--- src/rtl/mult_pkg.sv ---
// Shared definitions for the systolic multiplier edge registers.
//
// Contents:
//   y_state_t  - state encoding of the result-capture register (y_reg)
//   MAX_STAGES - number of result words captured per run (pipeline depth)
//   IDX_W      - width of the absolute read index
//   PROD_W     - width of one product word (8x8 multiply)
//
// The constants are also used by the operand-side shift register, so
// keep both sides in step when changing them.
package mult_pkg;

  typedef enum logic [1:0] {
    IDLE    = 2'd0,
    WAIT    = 2'd1,
    CAPTURE = 2'd2,
    DONE    = 2'd3
  } y_state_t;

  localparam int MAX_STAGES = 8;
  localparam int IDX_W      = 5;
  localparam int PROD_W     = 16;

endpackage : mult_pkg

--- src/rtl/y_reg.sv ---
// Result-capture register at the output edge of the systolic array.
//
// After an accepted start it waits LAT enabled cycles, then shifts in
// DEPTH result words, one per enabled cycle, into a register array that
// the host side reads back by absolute index.
//
// Ports:
//   clk       - clock, all state updates on the rising edge
//   rst       - synchronous active-high reset, overrides every other input
//   enable    - global advance; low freezes FSM, counters and writes
//   start     - begin a capture run (IDLE or DONE only, enable=1)
//   din       - result word from the array output
//   idx       - absolute read index
//   dout      - registered read data, 1-cycle latency, 0 when idx >= DEPTH
//   busy      - high in WAIT and CAPTURE
//   done      - high in DONE; contents stable until the next start
//   state_dbg - current FSM state, for observation only
//
// Handshake: there is no ready/ack. A start is accepted on an edge with
// enable=1 while the FSM is in IDLE or DONE; in WAIT or CAPTURE it is
// dropped. din is a free-running stream and is sampled on the enabled
// edges E0+LAT+1+k (k = 0..DEPTH-1), E0 being the accepting edge;
// edges with enable=0 are not counted.
module y_reg
  import mult_pkg::*;
#(
  parameter int WIDTH = PROD_W,
  parameter int DEPTH = MAX_STAGES,
  parameter int LAT   = 2
) (
  input  logic             clk,
  input  logic             rst,
  input  logic             enable,
  input  logic             start,
  input  logic [WIDTH-1:0] din,
  input  logic [IDX_W-1:0] idx,
  output logic [WIDTH-1:0] dout,
  output logic             busy,
  output logic             done,
  output y_state_t         state_dbg
);

  localparam int PTR_W = (DEPTH > 1) ? $clog2(DEPTH) : 1;
  localparam int CNT_W = (LAT > 1) ? $clog2(LAT) : 1;

  // Last latency count before capture starts; unused when LAT == 0.
  localparam logic [CNT_W-1:0] LAT_LAST = CNT_W'((LAT > 0) ? LAT - 1 : 0);
  localparam logic [PTR_W-1:0] PTR_LAST = PTR_W'(DEPTH - 1);

  y_state_t         state;
  logic [PTR_W-1:0] wr_ptr;
  logic [CNT_W-1:0] lat_cnt;
  logic [WIDTH-1:0] mem [DEPTH];

  always_ff @(posedge clk) begin
    if (rst) begin
      state   <= IDLE;
      wr_ptr  <= '0;
      lat_cnt <= '0;
      dout    <= '0;
      for (int i = 0; i < DEPTH; i++) begin
        mem[i] <= '0;
      end
    end else begin
      // Read port runs every cycle regardless of enable/state. Because
      // mem is updated with non-blocking assignments, a read of the slot
      // being written this edge returns the old contents.
      if (int'(idx) < DEPTH) begin
        dout <= mem[idx[PTR_W-1:0]];
      end else begin
        dout <= '0;
      end

      if (enable) begin
        case (state)
          IDLE, DONE: begin
            if (start) begin
              lat_cnt <= '0;
              wr_ptr  <= '0;
              state   <= (LAT > 0) ? WAIT : CAPTURE;
            end
          end

          WAIT: begin
            if (lat_cnt == LAT_LAST) begin
              wr_ptr <= '0;
              state  <= CAPTURE;
            end else begin
              lat_cnt <= lat_cnt + CNT_W'(1);
            end
          end

          CAPTURE: begin
            mem[wr_ptr] <= din;
            if (wr_ptr == PTR_LAST) begin
              wr_ptr <= '0;
              state  <= DONE;
            end else begin
              wr_ptr <= wr_ptr + PTR_W'(1);
            end
          end

          default: state <= IDLE;
        endcase
      end
    end
  end

  // Decodes of the state register; they follow the transitioning edge.
  assign busy      = (state == WAIT) || (state == CAPTURE);
  assign done      = (state == DONE);
  assign state_dbg = state;

endmodule : y_reg
--- config.mk ---
export PLATFORM = ihp-sg13g2
export DESIGN_NAME = y_reg
export DESIGN_NICKNAME = d
export VERILOG_FILES = /design/src/rtl/mult_pkg.sv /design/src/rtl/y_reg.sv
export SDC_FILE = /design/constraint.sdc
export NUM_CORES = 1
export LEC_CHECK = 0
export BUFFER_PORTS_ARGS = -buffer_cell sg13g2_buf_1
export CAP_MARGIN = 20
export CORE_ASPECT_RATIO = 1.1
export CORE_MARGIN = 20
export CORE_UTILIZATION = 55
export DETAILED_ROUTE_END_ITERATION = 8
export PLACE_DENSITY = 0.76
export SLEW_MARGIN = 10
export SYNTH_ARGS = -nofsm -noshare
export SYNTH_HDL_FRONTEND = slang
export SYNTH_SLANG_ARGS = --single-unit
--- constraint.sdc ---
create_clock -name clk -period 1.71 [get_ports clk]
set_input_delay 0.171 -clock clk [delete_from_list [all_inputs] [get_ports clk]]
set_output_delay 0.171 -clock clk [all_outputs]
set_load 0.02 [all_outputs]
==> impl_metrics.ini <==
[setup_path]
cp_num_buf_inv = 1
worstRegToRegCells = 5
cp.depth = 5
setup.worst_path.class = reg -> reg
cp-endpoint = mem[3][6]
cp_max_delay_cell = sg13g2_nor3_2
worstSetupEndpointType = flip-flop
critical-path-max-stage-delay_ns = 0.40
cp_data_arrival_time_ns = 1.71
timing.critical_path.cells = nand2_1 -> nor3_2 -> buf_1 -> nand2_1 -> a21oi_1
crit_path_frequent_cell = sg13g2_nand2_1
setup.worst_path.start_class = flip-flop
cpLargestDelayFamily = simple AND/OR/NAND/NOR gates
critPathLaunch = wr_ptr[1]
worst_ep_required_time_ns = 1.95
r2r_setup_slack_ns = 0.24
critical_path_peak_fanout = 8
timing.rr.start = wr_ptr[1]
worstReg2RegEnd = mem[3][6]

[finish]
nets = 969
fillerInstances = 1119
area_growth_pct = 19.9
share_of_layout_cells_above_drive_strength_1_pct = 18.2
layout.cells.non_filler = 952
diodes = 0

[logic_synthesis]
synthDominantCellAreaShare_pct = 52.9
postSynthAreaPerCell_um2 = 20.2
postSynth.topFlopCell = sg13g2_dfrbpq_1
synth_most_common_cell = sg13g2_dfrbpq_1
syn-instance-count = 690
synth_cell_type_count = 30
synth_common_cells = 150 x sg13g2_dfrbpq_1, 76 x sg13g2_nand2_1, 66 x sg13g2_nand2b_1, 60 x sg13g2_nand2_2
cell_area_after_synthesis_mm2 = 0.0139
synthDominantAreaCellType = sg13g2_dfrbpq_1
synth_seq_cells = 150
synth.yosys.warnings = 1
ys_top_cells_by_area = sg13g2_dfrbpq_1 53%, sg13g2_mux4_1 8.8%, sg13g2_nand2_2 4.7%, sg13g2_nand2b_1 4.3%, sg13g2_mux2_1 4.2%
synth_sequential_area_ratio_pct = 52.9

[clocking]
clockRootBuffer = sg13g2_buf_8
tritoncts_num_sinks = 150
worstSkewPairLatency_ns = 0.37
clock_tree.htree_level_count = 5
clockBufferDepth = 3
worst_setup_hold_path_clk_slew_ns = 0.02
ctsResizeCount = 0
cts_inserted_buffers = 49
post_cts_hold_buffer_count = 0
clock_tree_from_tritoncts = built
cts_post_setup_buffers_inserted = 0

[sta]
finalClockSkew_ns = 0.0117
finalMaxSlewViolations = 0
hold_violations = 0
layout_min_cycle_time_ns = 1.47
report.final.setup_viol = 0
fanout_violations = 1
grt_setup_unrepaired = false
max_slew.worst_pin.slew_ns = 0.490
max_transition_margin_pct = 80.5
fmax_mhz = 681
worst_slack_ns = 0.242
setup-tns-final_ns = 0
post-route-period-util_pct = 85.8

[outcome]
failed_checks = fanout limit
outcome = complete, but fails checks

[detailed_routing]
route.antenna.remaining_nets = 0
route.detailed.wl_per_inst_um = 26.6
avgViaCountPerCell = 5.78
first_pass_iters = 5
drc_errors = 0
detailedRoute.firstIterationViolations = 255
routed-via-count = 5498
detail_route.wirelength_um = 25300

[power_and_ir_drop]
proportion_of_power_drawn_by_combinational_gates_pct = 3.1
power_density_over_the_cells_mw_per_mm2 = 543
intPower_mw = 7.65
clock_power_share_pct = 44.3
ir_worst_vdd_mv = 9.96
share_seq_of_total_power_pct = 52.6
sw_frac_of_total_pct = 15.4
total_leakage_power_nw = 598
switching_power_mw = 1.39

[job]
drv.max_cap_violation_count = 0

[min_path]
origin_of_the_worst_min_delay_path = din[0]
hold_path_class = in -> reg

[placed_design]
placed_cells = 893
detailedPlacementHpwl_um = 18300
routability_congestion_estimate_from_global_placement = 0.482
port_buffers = 44
worst_setup_slack_after_placement_ns = 0.191

[die]
design.portCount = 45
floorplan.rows = 43
floorplan.initialDensity_pct = 56.6
die_span_x_um = 192
tap_cell_count = 0
design.core.area_mm2 = 0.0246
die_area_mm2 = 0.0396
chipHeight_um = 207

[global_routing]
grt_first_pass_wirelength_um = 40100
combined_global_route_utilization_of_all_metal_layers_pct = 8.79
grt_overflow = 0
first_global_vias = 5852
grt_start_max_net_pins = 17
initial_antenna_violation_count = 0
==> tightest hold or removal path: cells and delay by family <==
| family | cells | cell delay [ns] |
|---|---|---|
| AO/OA/AOI/OAI | 1 | 0.05 |
| AND/OR/NAND/NOR | 1 | 0.06 |
| buffers and inverters | 1 | 0.14 |
==> cell families (layout without fill, tap and decap cells) <==
kind of cell	Yosys count	count (layout)	share of synthesized area (%)
flops	150	150	52.9
compound gates	126	126	9.76
buf+inv	91	204	6.94
mux	64	64	12.9
xor+xnor	1	1	0.104
other cells	1	150	0.0522
simple gates	257	257	17.3
==> through the flow <==
step / total power, mW / util (%) / hold WS, ns / instance area (µm²)
global route: 9.26 / 67.8 / 0.0544 / 16700
global placement: 5.06 / 61.5 / 0.282 / 15100
CTS: 9.06 / 67.8 / 0.0591 / 16700
detailed placement: 5.07 / 61.5 / 0.290 / 15100
floorplan: 5.02 / - / 0.272 / 15000
finish: 9.05 / 67.8 / 0.0861 / 16700
==> layout make-up <==
type,instances,area (µm²),area share (%)
clock buffer,49,1500,9.03
tie,150,1090,6.53
inverter,23,125,0.751
sequential,150,7350,44.1
clock inverter,10,54.4,0.327
timing repair buffer,122,962,5.77
multi-input combinational,448,5580,33.5
==> per-layer routing <==
layer / wire (µm) / vias to the layer above / global-route usage (%)
Metal2: 14400 / 2520 / 23.4
Metal3: 10200 / 115 / 12.7
Metal1: - / 2859 / -
Metal4: 686 / 4 / 0.377
Metal5: 6 / - / 0
==> power groups by stage <==
| stage | Clock [mW] | Sequential [mW] | Combinational [mW] |
|---|---|---|---|
| floorplan | 0 | 4.80 | 0.224 |
| global placement | 0 | 4.80 | 0.266 |
| detailed placement | 0 | 4.80 | 0.271 |
| CTS | 4.03 | 4.76 | 0.271 |
| global route | 4.20 | 4.76 | 0.301 |
| finish | 4.01 | 4.76 | 0.280 |
==> worst min-delay path by stage <==
stage,endpoint,depth (start not counted)
after floorplan,mem[4][10],2
after global placement,mem[4][12],2
after detailed placement,mem[0][15],2
after CTS,mem[4][9],3
after global routing,mem[5][9],3
final,mem[1][0],3
==> sequential cells by signal (all words and copies together), names as in the netlist <==
signal,cells
wr_ptr,3
state_dbg,2
mem,128
dout,16
lat_cnt,1
==> cell usage in the layout, fill, tap and decap left out, drive strengths merged, types with 4 or more instances in the layout <==
cell	Yosys	final
a21oi	70	70
a22oi	16	16
buf	68	171
dfrbpq	150	150
inv	23	33
mux2	32	32
mux4	32	32
nand2	136	136
nand2b	68	68
nor2b	32	32
nor3	4	4
nor4	6	6
o21ai	38	38
tiehi	1	150
Power figures use the tool's default switching activity.
